<file path="src/rtl/pwm_capture_if.sv">
// Signal bundle between pwm_capture and its consumer: the raw PWM input plus
// the measurement results and status flags.
interface pwm_capture_if #(
  parameter int CNT_W = 16
);
  logic             pwm_in;
  logic [CNT_W-1:0] high_cnt;
  logic [CNT_W-1:0] period_cnt;
  logic             meas_valid;
  logic             stuck_high;
  logic             stuck_low;
  logic [6:0]       duty_pct;
  logic             pct_valid;

  modport master (
    input  pwm_in,
    output high_cnt, period_cnt, meas_valid, stuck_high, stuck_low,
    output duty_pct, pct_valid
  );

  modport slave (
    output pwm_in,
    input  high_cnt, period_cnt, meas_valid, stuck_high, stuck_low,
    input  duty_pct, pct_valid
  );
endinterface

</file>
<file path="src/rtl/pwm_capture.sv">
// PWM receiver: measures high time and period of pwm_in in clk_50M cycles and
// flags stuck inputs. Define PWM_CAP_DUTY_PCT_EN to add the duty-cycle divider.
module pwm_capture #(
  parameter int CNT_W = 16
) (
  input  logic           clk_50M,
  input  logic           reset,
  pwm_capture_if.master  cap
);
  localparam logic [CNT_W-1:0] MAX_CNT = '1;

  typedef enum logic [1:0] {IDLE, ARMED, HIGH, LOW} state_t;

  state_t           state, state_nxt;
  logic             s1, s2, d;
  logic [1:0]       sync_fill;
  logic [CNT_W-1:0] cnt, cnt_nxt, high_lat;
  logic             rise, fall, timeout;
  logic             latch_high, publish, set_sh, set_sl;

  function automatic logic [CNT_W-1:0] sat_inc(input logic [CNT_W-1:0] v);
    return (v == MAX_CNT) ? v : v + CNT_W'(1);
  endfunction

  assign rise    = s2 & ~d;
  assign fall    = ~s2 & d;
  assign timeout = (cnt == MAX_CNT);

  // Stage: input synchroniser and edge-detect delay.
  // sync_fill keeps IDLE from trusting s2 until the synchroniser holds real input,
  // so an input already high at reset release cannot look like a rise.
  always_ff @(posedge clk_50M) begin
    if (reset) begin
      s1        <= 1'b0;
      s2        <= 1'b0;
      d         <= 1'b0;
      sync_fill <= '0;
    end else begin
      s1        <= cap.pwm_in;
      s2        <= s1;
      d         <= s2;
      sync_fill <= {sync_fill[0], 1'b1};
    end
  end

  always_ff @(posedge clk_50M) begin
    if (reset) state <= IDLE;
    else       state <= state_nxt;
  end

  always_comb begin
    state_nxt  = state;
    cnt_nxt    = sat_inc(cnt);
    latch_high = 1'b0;
    publish    = 1'b0;
    set_sh     = 1'b0;
    set_sl     = 1'b0;
    case (state)
      IDLE: begin
        if (sync_fill[1] && !s2) state_nxt = ARMED;
        if (timeout) begin
          cnt_nxt = '0;
          set_sh  = s2;
          set_sl  = ~s2;
        end
      end
      ARMED: begin
        if (rise) begin
          state_nxt = HIGH;
          cnt_nxt   = CNT_W'(1);
        end else if (timeout) begin
          cnt_nxt = '0;
          set_sh  = s2;
          set_sl  = ~s2;
        end
      end
      HIGH: begin
        if (fall) begin
          latch_high = 1'b1;
          state_nxt  = LOW;
        end else if (timeout) begin
          set_sh    = 1'b1;
          state_nxt = IDLE;
          cnt_nxt   = '0;
        end
      end
      LOW: begin
        if (rise) begin
          publish   = 1'b1;
          state_nxt = HIGH;
          cnt_nxt   = CNT_W'(1);
        end else if (timeout) begin
          set_sl    = 1'b1;
          state_nxt = IDLE;
          cnt_nxt   = '0;
        end
      end
      default: state_nxt = IDLE;
    endcase
  end

  always_ff @(posedge clk_50M) begin
    if (latch_high) high_lat <= cnt;
  end

  // Stage: counter and published results.
  always_ff @(posedge clk_50M) begin
    if (reset) begin
      cnt            <= '0;
      cap.high_cnt   <= '0;
      cap.period_cnt <= '0;
      cap.meas_valid <= 1'b0;
      cap.stuck_high <= 1'b0;
      cap.stuck_low  <= 1'b0;
    end else begin
      cnt            <= cnt_nxt;
      cap.meas_valid <= publish;
      if (publish) begin
        cap.period_cnt <= cnt;
        cap.high_cnt   <= high_lat;
        cap.stuck_high <= 1'b0;
        cap.stuck_low  <= 1'b0;
      end else begin
        if (set_sh) cap.stuck_high <= 1'b1;
        if (set_sl) cap.stuck_low  <= 1'b1;
      end
    end
  end

`ifdef PWM_CAP_DUTY_PCT_EN
  localparam int NUM_W = CNT_W + 7;

  logic             busy;
  logic [2:0]       iter;
  logic [NUM_W-1:0] rem, den_sh, num_ld, den_ld;
  logic [6:0]       quo;
  logic             q_bit;

  assign num_ld = NUM_W'(cap.high_cnt) * NUM_W'(100);
  assign den_ld = NUM_W'(cap.period_cnt) << 6;
  assign q_bit  = (rem >= den_sh);

  // Stage: restoring divider control; a fresh meas_valid restarts it.
  always_ff @(posedge clk_50M) begin
    if (reset) begin
      busy          <= 1'b0;
      iter          <= '0;
      cap.pct_valid <= 1'b0;
      cap.duty_pct  <= '0;
    end else begin
      cap.pct_valid <= 1'b0;
      if (cap.meas_valid) begin
        busy <= 1'b1;
        iter <= '0;
      end else if (busy) begin
        iter <= iter + 3'd1;
        if (iter == 3'd6) begin
          busy          <= 1'b0;
          cap.pct_valid <= 1'b1;
          cap.duty_pct  <= {quo[5:0], q_bit};
        end
      end
    end
  end

  // Quotient never exceeds 100 because high time cannot exceed the period.
  always_ff @(posedge clk_50M) begin
    if (cap.meas_valid) begin
      rem    <= num_ld;
      den_sh <= den_ld;
      quo    <= '0;
    end else if (busy) begin
      if (q_bit) rem <= rem - den_sh;
      den_sh <= den_sh >> 1;
      quo    <= {quo[5:0], q_bit};
    end
  end
`else
  assign cap.duty_pct  = '0;
  assign cap.pct_valid = 1'b0;
`endif

endmodule
</file>
<file path="src/flat_wrapper.sv">
// flat-port wrapper written by rule: the top's interface ports become plain ports
module pwm_capture_flat 
#(
  parameter int CNT_W = 16
)
  (clk_50M, reset, cap_pwm_in, cap_high_cnt, cap_period_cnt, cap_meas_valid, cap_stuck_high, cap_stuck_low, cap_duty_pct, cap_pct_valid);
  pwm_capture_if #(.CNT_W(CNT_W)) cap_i ();
  input  logic clk_50M;
  input  logic reset;
  input wire logic [$bits(cap_i.pwm_in)-1:0] cap_pwm_in;
  output wire logic [$bits(cap_i.high_cnt)-1:0] cap_high_cnt;
  output wire logic [$bits(cap_i.period_cnt)-1:0] cap_period_cnt;
  output wire logic [$bits(cap_i.meas_valid)-1:0] cap_meas_valid;
  output wire logic [$bits(cap_i.stuck_high)-1:0] cap_stuck_high;
  output wire logic [$bits(cap_i.stuck_low)-1:0] cap_stuck_low;
  output wire logic [$bits(cap_i.duty_pct)-1:0] cap_duty_pct;
  output wire logic [$bits(cap_i.pct_valid)-1:0] cap_pct_valid;
  assign cap_i.pwm_in = cap_pwm_in;
  assign cap_high_cnt = cap_i.high_cnt;
  assign cap_period_cnt = cap_i.period_cnt;
  assign cap_meas_valid = cap_i.meas_valid;
  assign cap_stuck_high = cap_i.stuck_high;
  assign cap_stuck_low = cap_i.stuck_low;
  assign cap_duty_pct = cap_i.duty_pct;
  assign cap_pct_valid = cap_i.pct_valid;
  pwm_capture #(.CNT_W(CNT_W)) u_core (.clk_50M(clk_50M), .reset(reset), .cap(cap_i));
endmodule
</file>
<file path="config.mk">
export PLATFORM = asap7
export DESIGN_NAME = pwm_capture_flat
export DESIGN_NICKNAME = d
export VERILOG_FILES = /design/src/rtl/pwm_capture_if.sv /design/src/rtl/pwm_capture.sv /design/src/flat_wrapper.sv
export SDC_FILE = /design/constraint.sdc
export NUM_CORES = 1
export LEC_CHECK = 0
export BUFFER_PORTS_ARGS = -buffer_cell BUFx2_ASAP7_75t_R
export CELL_PAD_IN_SITES_DETAIL_PLACEMENT = 1
export CELL_PAD_IN_SITES_GLOBAL_PLACEMENT = 1
export CORE_ASPECT_RATIO = 1.1
export CORE_UTILIZATION = 41
export CORNER = WC
export DETAILED_ROUTE_END_ITERATION = 8
export GPL_ROUTABILITY_DRIVEN = 0
export GPL_TIMING_DRIVEN = 1
export PLACE_DENSITY_LB_ADDON = 0.1
export RECOVER_POWER = 100
export SYNTH_ARGS = -nofsm -noshare
export SYNTH_HDL_FRONTEND = slang
export SYNTH_SLANG_ARGS = --single-unit
export TNS_END_PERCENT = 30
</file>
<file path="constraint.sdc">
# times in ps, capacitances in fF
create_clock -name clk_50M -period 420 [get_ports clk_50M]
set_input_delay 0 -clock clk_50M [delete_from_list [all_inputs] [get_ports clk_50M]]
set_output_delay 0 -clock clk_50M [all_outputs]
set_load 2 [all_outputs]
</file>
# Yosys cells after proc, flatten, opt, wreduce, memory -nomap -nowiden

Cells that the tools add are included.

Flip-flop bits (word level): 74
Memories: 0
Bits in read-only memories: 0
Logic and storage cells: 55
Latch bits: 0
Output and inout port bits: 43
Input port bits: 3
Memory bits (writable): 0

$mul: 0
Div/mod/pow operators: 0
Add/sub/neg operators: 1
Shift-type cells: 0
Bitwise logic cells: 4
Order comparisons: 0
Mux-type cells: 25
Reductions and logical operators: 6
Eq/ne operators: 6

Operators with widths:

| kind                                                                    | number |
|---|---|
| 16-bit two-way mux                                                      | 4 |
| 16-bit one-hot mux with 3 select lines                                  | 1 |
| 16-bit by 1-bit adder with 16-bit output, second input constant         | 1 |
| 16-bit == test, second input constant                                   | 1 |
| 1-bit two-way mux                                                       | 12 |
| 2-bit two-way mux                                                       | 5 |
| 2-bit one-hot mux with 4 select lines                                   | 1 |
| 1-bit one-hot mux with 3 select lines                                   | 2 |
| 2-bit == test, second input constant                                    | 2 |
| 2-bit by 1-bit inequality test with 1-bit output, second input constant | 2 |
| 2-bit OR reduction                                                      | 2 |
| 1-bit bitwise AND                                                       | 2 |
| 2-bit by 1-bit == test with 1-bit output, second input constant         | 1 |
| 2-bit logical NOT                                                       | 1 |
| 1-bit inverter                                                          | 2 |
| 2-bit AND reduction                                                     | 1 |
| 1-bit logical AND                                                       | 1 |
| 1-bit logical NOT                                                       | 1 |

# Depth between registers and ports, before layout

Gate-level depths: netlist (run 1).

Depth in word-level cells: 5
Depth in mapped cells: 7
Gate-level depth less buffers: 4

# Worst setup path after synthesis (run 1)

No wires, ideal clock.

Kind: flip-flop to flip-flop
From: reg u_core.cnt[3]
To: reg u_core.cnt[12]
Required time: 412.1 ps
Cell stages (with the launch flop): 7
Arrival time: 420.9 ps
Setup slack: -8.9 ps
Path buffers: 2
Clock period less this slack: 428.9 ps
Library setup time: 7.9 ps
Cell sequence: DFFHQNx1 -> OR5x1 -> BUFx6f -> OR4x1 -> OA211x2 -> OA211x2 -> BUFx6f

Longest elaborated chain between the ends: 5
Elaborated cells between the ends (all ways): 7
Classes of those cells: add/sub: 1; eq/ne: 1; mux: 5

Ends and longest elaborated chain:

| element                                                                    | line                                 | RTL |
|---|---|---|
| start: declaration                                                         | pwm_capture.sv:17                    | `logic [CNT_W-1:0] cnt, cnt_nxt, high_lat;` |
| start signal: assignment                                                   | pwm_capture.sv:116                   | `cnt <= cnt_nxt;` |
| 16-bit by 1-bit adder with 16-bit output or 16-bit == test (tied branches) | pwm_capture.sv:22, pwm_capture.sv:27 |  |
| 16-bit two-way mux                                                         | pwm_capture.sv:22                    | `return (v == MAX_CNT) ? v : v + CNT_W'(1);` |
| 16-bit two-way mux                                                         | --                                   |  |
| 16-bit two-way mux, on equally long branches                               | pwm_capture.sv:78, pwm_capture.sv:88 |  |
| 16-bit one-hot mux with 3 select lines *                                   | pwm_capture.sv:58                    | `case (state)` |

Every way passes the cells marked *; elsewhere a longest branch is shown, timed or not.
A chain may end at the register's enable or synchronous reset.

# Worst setup path after layout (run 1)

From: reg u_core.cnt[4]
To: reg u_core.cnt[8]

Same word-level chain as after synthesis.

==> results of run 1 <==
==> layer usage <==
| metal | vias up | track usage | wire length, µm | part of all wire |
|---|---|---|---|---|
| M6 | 0 | 0 | 0 | 0 |
| M7 | - | 0 | 0 | 0 |
| M4 | 38 | 0.0259 | 51 | 0.065 |
| M5 | 0 | 0.0226 | 24 | 0.031 |
| M2 | 1570 | 0.138 | 337 | 0.43 |
| M1 | 1233 | - | - | - |
| M3 | 99 | 0.114 | 367 | 0.47 |
==> what timing repair did <==
item                      4_1_cts  5_1_grt
hold endpoints to repair        8        0
setup buffers                   0        0
hold buffers                    7        0
==> worst paths after layout <==
| check | start | endpoint | slack [ps] | cells after the start |
|---|---|---|---|---|
| max | u_core.cnt[4] | u_core.cnt[8] | 15 | 5 |
| min | cap_pwm_in | u_core.s1 | 13 | 5 |
| max reg2reg | u_core.cnt[4] | u_core.cnt[8] | 15 | 5 |
| min reg2reg | u_core.sync_fill[0] | u_core.sync_fill[1] | 74 | 1 |
==> critical path, delay by kind of cell, from the launching register on <==
kind                   cells  cell delay (ps)
DFF                        1               85
buffers and inverters      1               50
and+or+nand+nor            3              208
AOI/OAI and AO/OA          1               57
==> cell families after synthesis <==
family,count (synthesis)
buf+inv,142
other cells,1
flops,74
simple gates,98
xor+xnor,3
compound gates,76
==> layout make-up <==
type / count / area [µm²] / area share
clock buffer: 16 / 1.82 / 0.0348
inverter: 74 / 3.24 / 0.0617
multi-input combinational: 177 / 18.0 / 0.343
sequential: 74 / 21.6 / 0.412
tap: 82 / 2.39 / 0.0456
tie: 8 / 0.350 / 0.00667
timing repair buffer: 68 / 5.04 / 0.0962
==> cells in the mapped netlist (all sizes together) <==
cell type / instances
DFFHQN: 74
INV: 74
BUF: 68
NAND2: 53
OA211: 44
OA21: 24
NOR2: 11
OR3: 10
OR4: 8
AND3: 6
AND2: 4
OAI21: 3
AND4: 2
AO21: 2
XNOR2: 2
AO31: 1
AOI211: 1
AOI21: 1
NAND3: 1
NOR3: 1
OR2: 1
OR5: 1
TIELO: 1
XOR2: 1
==> power breakdown <==
part / internal (mW) / switching (mW)
clock: 0.0593 / 0.0539
sequential: 0.169 / 0.00164
combinational: 0.00662 / 0.00725
total: 0.235 / 0.0627
==> sequential cells by signal, indices dropped and copies added (netlist names) <==
signal / flops
u_core.cap.high_cnt: 16
u_core.cap.period_cnt: 16
u_core.cnt: 16
u_core.high_lat: 16
u_core.state: 2
u_core.sync_fill: 2
u_core.cap.meas_valid: 1
u_core.cap.stuck_high: 1
u_core.cap.stuck_low: 1
u_core.d: 1
u_core.s1: 1
u_core.s2: 1
==> through the flow <==
stage	setup WS (ps)	setup TNS, ps	util
finish	15.1	0	0.462
global route	4.87	0	0.462
global placement	28.8	0	0.441
CTS	18.6	0	0.462
floorplan	-6.89	-25.1	-
detailed placement	23.3	0	0.441
==> impl_metrics.json, run 1 <==
{
  "leakagePower_nw": 727,
  "rsz0062_at_grt": "no",
  "clk_pin_slew_worst_paths_ps": 34,
  "initial_utilization": 0.424,
  "grt_max_degree": 62,
  "finalSetupViolCount": 0,
  "synth_area_um2": 48.2,
  "die_w_um": 12.3,
  "ant_nets": 0,
  "synth_compound_area_frac": 0.179,
  "synth_seq_area_share": 0.448,
  "area_growth_pct": 8.80,
  "insertion_delay_ps": 91,
  "cts_buffer_depth": 2,
  "dpl_cell_area_um2": 50.1,
  "via_per_inst": 5.89,
  "cap_violations": 0,
  "status": "finished clean",
  "synth_comb_area_leader": "simple AND/OR/NAND/NOR gates",
  "design_area_um2": 52.4,
  "cts_max_level": 3,
  "final_cell_mix": "74 x INVx1, 74 x DFFHQNx1, 68 x BUFx2",
  "die-area_um2": 165,
  "period_minus_slack_ps": 405,
  "yosysUniqueCellTypes": 26,
  "grt_pass1_wl_um": 1280,
  "hold_slack_ps": 13.1,
  "grt_overflow": 0,
  "drive_gt1_frac": 0.386,
  "antenna_cells": 0,
  "required_ps": 506,
  "gr-usage-all-layers": 0.0609,
  "path_class": "reg -> reg",
  "ioPinCount": 46,
  "cts_tree": "built",
  "cp-end-kind": "flip-flop",
  "max_clock_freq_mhz": 2470,
  "synthXorXnorAreaFrac": 0.00998,
  "power_mw": 0.298,
  "synth_top_area_share": 0.448,
  "finalCritPeriodShare": 0.964,
  "yosysTopAreaCell": "DFFHQNx1",
  "dp_cells": 476,
  "grt_pass1_vias": 2828,
  "drt-wirelength-per-cell_um": 1.56,
  "slew_violations": 0,
  "maxSlewHeadroom": 0.540,
  "synthAdderAreaFrac": 0,
  "die_y_um": 13.4,
  "io_buffer_count": 37,
  "rows": 41,
  "drc": 0,
  "cpPeakStageDelay_ps": 94,
  "syn_avg_cell_area_um2": 0.122,
  "synth.top_cells.by_area": "DFFHQNx1 45%, OA211x2 11%, NAND2x1 9.6%, BUFx2 8.9%, INVx1 6.7%",
  "dp_hpwl_um": 554,
  "dr.pass1.iters": 4,
  "startpoint_type": "flip-flop",
  "final_nets": 415,
  "yosys_warnings": 1,
  "clock-sinks": 74,
  "crit_fanout": 5,
  "synth_simple_gate_area_frac": 0.185,
  "arrival_ps": 491,
  "ys_ff_latch": 74,
  "vdd_drop_max_mv": 2.28,
  "core_um2": 114,
  "clock-skew-final_ps": 6.22,
  "finalNonFillerCells": 499,
  "hp-class": "in -> reg",
  "numCtsBuffers": 9,
  "fillers": 753,
  "worstMarginPinSlew_ps": 147,
  "crit_chain": "OR5x1 > BUFx2 > OR3x1 > OR4x1 > OA211x2",
  "routed_wl_um": 780,
  "cts_root_buf": "BUFx4",
  "slowest_stage": "OR5x1",
  "cts_resized": 0,
  "synthCells": 394,
  "drtIter0Drc": 71,
  "power_density_nw_per_um2": 5690,
  "hold_viol": 0,
  "vias": 2940
}
No activity file was read; power rests on OpenSTA's default activity.
==> run 2, diff against run 1 <==
CAP_MARGIN = 20   (was not set)
CELL_PAD_IN_SITES_DETAIL_PLACEMENT = 0   (was 1)
PLACE_DENSITY = 0.87   (was not set)
PLACE_DENSITY_LB_ADDON = not set   (was 0.1)
==> impl_metrics.json, run 2 (synthesis gave the netlist of run 1 again) <==
{
  "vdd_drop_max_mv": 2.07,
  "leakagePower_nw": 724,
  "cap_violations": 0,
  "dr.pass1.iters": 3,
  "required_ps": 506,
  "insertion_delay_ps": 91,
  "die_y_um": 13.4,
  "gr-usage-m4": 0.0210,
  "switching_share": 0.229,
  "slew_violations": 0,
  "hp-class": "in -> reg",
  "area_growth_pct": 8.41,
  "hold_viol": 0,
  "rsz0062_at_grt": "no",
  "dpl_cell_area_um2": 50.0,
  "grt_pass1_wl_um": 1200,
  "drc": 0,
  "gr-usage-all-layers": 0.0553,
  "initial_utilization": 0.424,
  "cts_root_buf": "BUFx4",
  "finalSetupViolCount": 0,
  "period_minus_slack_ps": 396,
  "clock-sinks": 74,
  "cts_resized": 0,
  "numCtsBuffers": 9,
  "status": "finished clean",
  "design_area_um2": 52.2,
  "rows": 41,
  "finalCritPeriodShare": 0.944,
  "switchingPower_mw": 0.0683,
  "worstMarginPinSlew_ps": 164,
  "grt_pass1_vias": 2739,
  "cp-end-kind": "flip-flop",
  "drt-wirelength-per-cell_um": 1.46,
  "arrival_ps": 482,
  "grt_overflow": 0,
  "maxSlewHeadroom": 0.489,
  "max_clock_freq_mhz": 2520,
  "cts_max_level": 3,
  "final_cell_mix": "74 x INVx1, 74 x DFFHQNx1, 63 x BUFx2",
  "power_mw": 0.298,
  "vias": 2896,
  "cts_buffer_depth": 2,
  "io_buffer_count": 37,
  "clock-skew-final_ps": 6.11,
  "path_class": "reg -> reg",
  "via_per_inst": 5.84,
  "startpoint_type": "flip-flop",
  "cts_tree": "built",
  "antenna_cells": 0,
  "clk_pin_slew_worst_paths_ps": 36,
  "intPower_mw": 0.229,
  "ant_nets": 0,
  "p_seq_frac": 0.572,
  "final_nets": 413,
  "dp_hpwl_um": 514,
  "die_w_um": 12.3,
  "grt_max_degree": 38,
  "die-area_um2": 165,
  "fillers": 601,
  "power_density_nw_per_um2": 5710,
  "grtUsagem3": 0.107,
  "routed_wl_um": 726,
  "use_m2": 0.123,
  "grt.busiest_layer": "M2",
  "cts_hold_buf": 7,
  "crit_fanout": 15,
  "ioPinCount": 46,
  "drtIter0Drc": 82,
  "cts_setup_buffers": 0,
  "core_um2": 114,
  "power_frac_comb": 0.048,
  "power.share.clock": 0.380,
  "drive_gt1_frac": 0.382
}
run 2: final cells by class:
cell class / count / area, µm² / area share
clock buffer: 10 / 1.36 / 0.0260
clock inverter: 5 / 0.437 / 0.00837
inverter: 74 / 3.24 / 0.0620
multi-input combinational: 177 / 18.0 / 0.345
sequential: 74 / 21.6 / 0.413
tap: 82 / 2.39 / 0.0458
tie: 8 / 0.350 / 0.00670
timing repair buffer: 66 / 4.88 / 0.0935
run 2: final timing paths:
kind	start	slack, ps	endpoint	depth (start not counted)
max	u_core.cnt[11]	24	u_core.cnt[12]	4
min	cap_pwm_in	14	u_core.s1	5
max reg2reg	u_core.cnt[11]	24	u_core.cnt[12]	4
min reg2reg	u_core.s1	73	u_core.s2	1
run 2: power by group through the flow:
stage	clock network, mW	registers, mW	logic [mW]
2_1_floorplan	0	0.177	0.0128
3_3_place_gp	0	0.177	0.0131
3_5_place_dp	0	0.177	0.0132
4_1_cts	0.115	0.171	0.0142
5_1_grt	0.119	0.171	0.0151
6_report	0.113	0.171	0.0142
run 2: critical path: stages, from the launching register on:
cell	delay, ps
DFFHQNx1	88
OR4x1	82
OR4x1	68
OA211x2	79
OA211x2	74
run 2: through the flow:
| stage | TNS [ps] | hold slack, ps | std cells | util | worst slack, ps |
|---|---|---|---|---|---|
| CTS | 0 | 11.0 | 496 | 0.460 | 27.0 |
| global placement | 0 | 35.5 | 474 | 0.440 | 38.8 |
| detailed placement | 0 | 35.7 | 474 | 0.440 | 30.7 |
| global route | 0 | 11.8 | 496 | 0.460 | 17.9 |
| floorplan | -25.1 | 9.63 | 401 | - | -6.89 |
| finish | 0 | 14.1 | 496 | 0.460 | 23.6 |
run 2: routing by layer:
metal | vias up | wire (µm)
M1 | 1228 | -
M2 | 1508 | 290
M3 | 123 | 347
M4 | 37 | 65
M5 | 0 | 23
M6 | 0 | 0
M7 | - | 0
==> run 3, diff against run 2 <==
CTS_CLUSTER_DIAMETER = 8   (was not set)
REMOVE_ABC_BUFFERS = 1   (was not set)
==> impl_metrics.json, run 3 (synthesis gave the netlist of run 1 again) <==
{
  "drtIter0Drc": 73,
  "slew_violations": 0,
  "grt_pass1_vias": 2688,
  "wl_m4_um": 61,
  "power_mw": 0.308,
  "drt-m2-wl_um": 300,
  "wl_m3_um": 322,
  "hp-class": "in -> reg",
  "switching_share": 0.207,
  "grt_pass1_wl_um": 1170,
  "worstMarginPinSlew_ps": 152,
  "die_w_um": 12.3,
  "cp-end-kind": "flip-flop",
  "crit_fanout": 7,
  "insertion_delay_ps": 91,
  "cts_buffer_depth": 2,
  "cts_resized": 0,
  "area_growth_pct": 9.23,
  "die-area_um2": 165,
  "clock-sinks": 74,
  "dp_hpwl_um": 505,
  "clock-skew-final_ps": 6.58,
  "antenna_cells": 0,
  "ioPinCount": 46,
  "vias": 2881,
  "period_minus_slack_ps": 391,
  "final_core_util": 0.463,
  "drive_gt1_frac": 0.386,
  "switchingPower_mw": 0.0639,
  "gr-usage-all-layers": 0.0546,
  "intPower_mw": 0.244,
  "maxSlewHeadroom": 0.524,
  "initial_utilization": 0.424,
  "io_buffer_count": 37,
  "power.share.clock": 0.400,
  "final_cell_mix": "74 x INVx1, 74 x DFFHQNx1, 66 x BUFx2",
  "leakagePower_nw": 732,
  "p_seq_frac": 0.554,
  "die_y_um": 13.4,
  "rows": 41,
  "finalSetupViolCount": 0,
  "power_frac_comb": 0.046,
  "vdd_drop_max_mv": 2.21,
  "ff2ff_setup_slack_ps": 29,
  "via_per_inst": 5.77,
  "numCtsBuffers": 9,
  "status": "finished clean",
  "drt-wirelength-per-cell_um": 1.42,
  "slowest_stage": "DFFHQNx1",
  "max_clock_freq_mhz": 2560,
  "final_nets": 415,
  "grt_overflow": 0,
  "cts_tree": "built",
  "required_ps": 507,
  "routed_wl_um": 709,
  "rsz0062_at_grt": "no",
  "cpPeakStageDelay_ps": 84,
  "ant_nets": 0,
  "startpoint_type": "flip-flop",
  "grt_max_degree": 35,
  "clk_pin_slew_worst_paths_ps": 36,
  "drc": 0,
  "cts_max_level": 3,
  "power_density_nw_per_um2": 5860,
  "cts_setup_buffers": 0,
  "arrival_ps": 478,
  "cts_root_buf": "BUFx4",
  "finalCritPeriodShare": 0.931,
  "dr.pass1.iters": 3,
  "cap_violations": 0,
  "core_um2": 114,
  "fillers": 609,
  "path_class": "reg -> reg",
  "crit_chain": "OR5x1 > BUFx2 > OR3x1 > OR2x2 > OA211x2",
  "hold_viol": 0
}
[run 3: final timing paths]
check,end,cells after the start,from
max,u_core.cnt[12],5,u_core.cnt[4]
min,u_core.sync_fill[1],5,reset
max reg2reg,u_core.cnt[12],5,u_core.cnt[4]
min reg2reg,u_core.sync_fill[1],1,u_core.sync_fill[0]
[run 3: area by class of cell]
class	instances	area, µm²	area share
tie	8	0.350	0.00665
tap	82	2.39	0.0454
clock buffer	14	1.91	0.0363
multi-input combinational	177	18.0	0.342
timing repair buffer	68	5.02	0.0953
inverter	74	3.24	0.0615
sequential	74	21.6	0.410
clock inverter	2	0.146	0.00277
[run 3: timing repair]
item                       4_1_cts  5_1_grt
setup endpoints to repair        0        0
hold endpoints to repair         7        0
hold buffers                     7        0
[run 3: critical path: cells and delay by family, from the launching register on]
kind                   cells  cell delay, ps
AOI/OAI and AO/OA          1              48
DFF                        1              84
buffers and inverters      1              49
and+or+nand+nor            3             205
[run 3: metal layers]
metal,vias to the layer above,global-route usage,share of wire
M1,1233,-,-
M2,1481,0.122,0.42
M3,131,0.103,0.45
M4,36,0.0217,0.086
M5,0,0.0221,0.035
M6,0,0,0
M7,-,0,0
[run 3: per-stage QoR]
stage / std cells / worst slack [ps] / TNS, ps / instance area, µm² / hold slack, ps
after global routing: 499 / 15.6 / 0 / 52.6 / 9.94
after global placement: 476 / 37.1 / 0 / 50.1 / 35.5
after detailed placement: 476 / 33.0 / 0 / 50.1 / 35.9
after CTS: 499 / 27.7 / 0 / 52.7 / 10.9
final: 499 / 29.1 / 0 / 52.6 / 12.7
after floorplan: 333 / -185 / -8628 / 43.2 / -7.24
[run 3: power by group through the flow]
| stage | Clock, mW | Sequential [mW] | Combinational [mW] |
|---|---|---|---|
| floorplan | 0 | 0.178 | 0.0101 |
| global placement | 0 | 0.177 | 0.0132 |
| detailed placement | 0 | 0.177 | 0.0133 |
| CTS | 0.125 | 0.171 | 0.0142 |
| global route | 0.130 | 0.171 | 0.0151 |
| finish | 0.123 | 0.171 | 0.0142 |
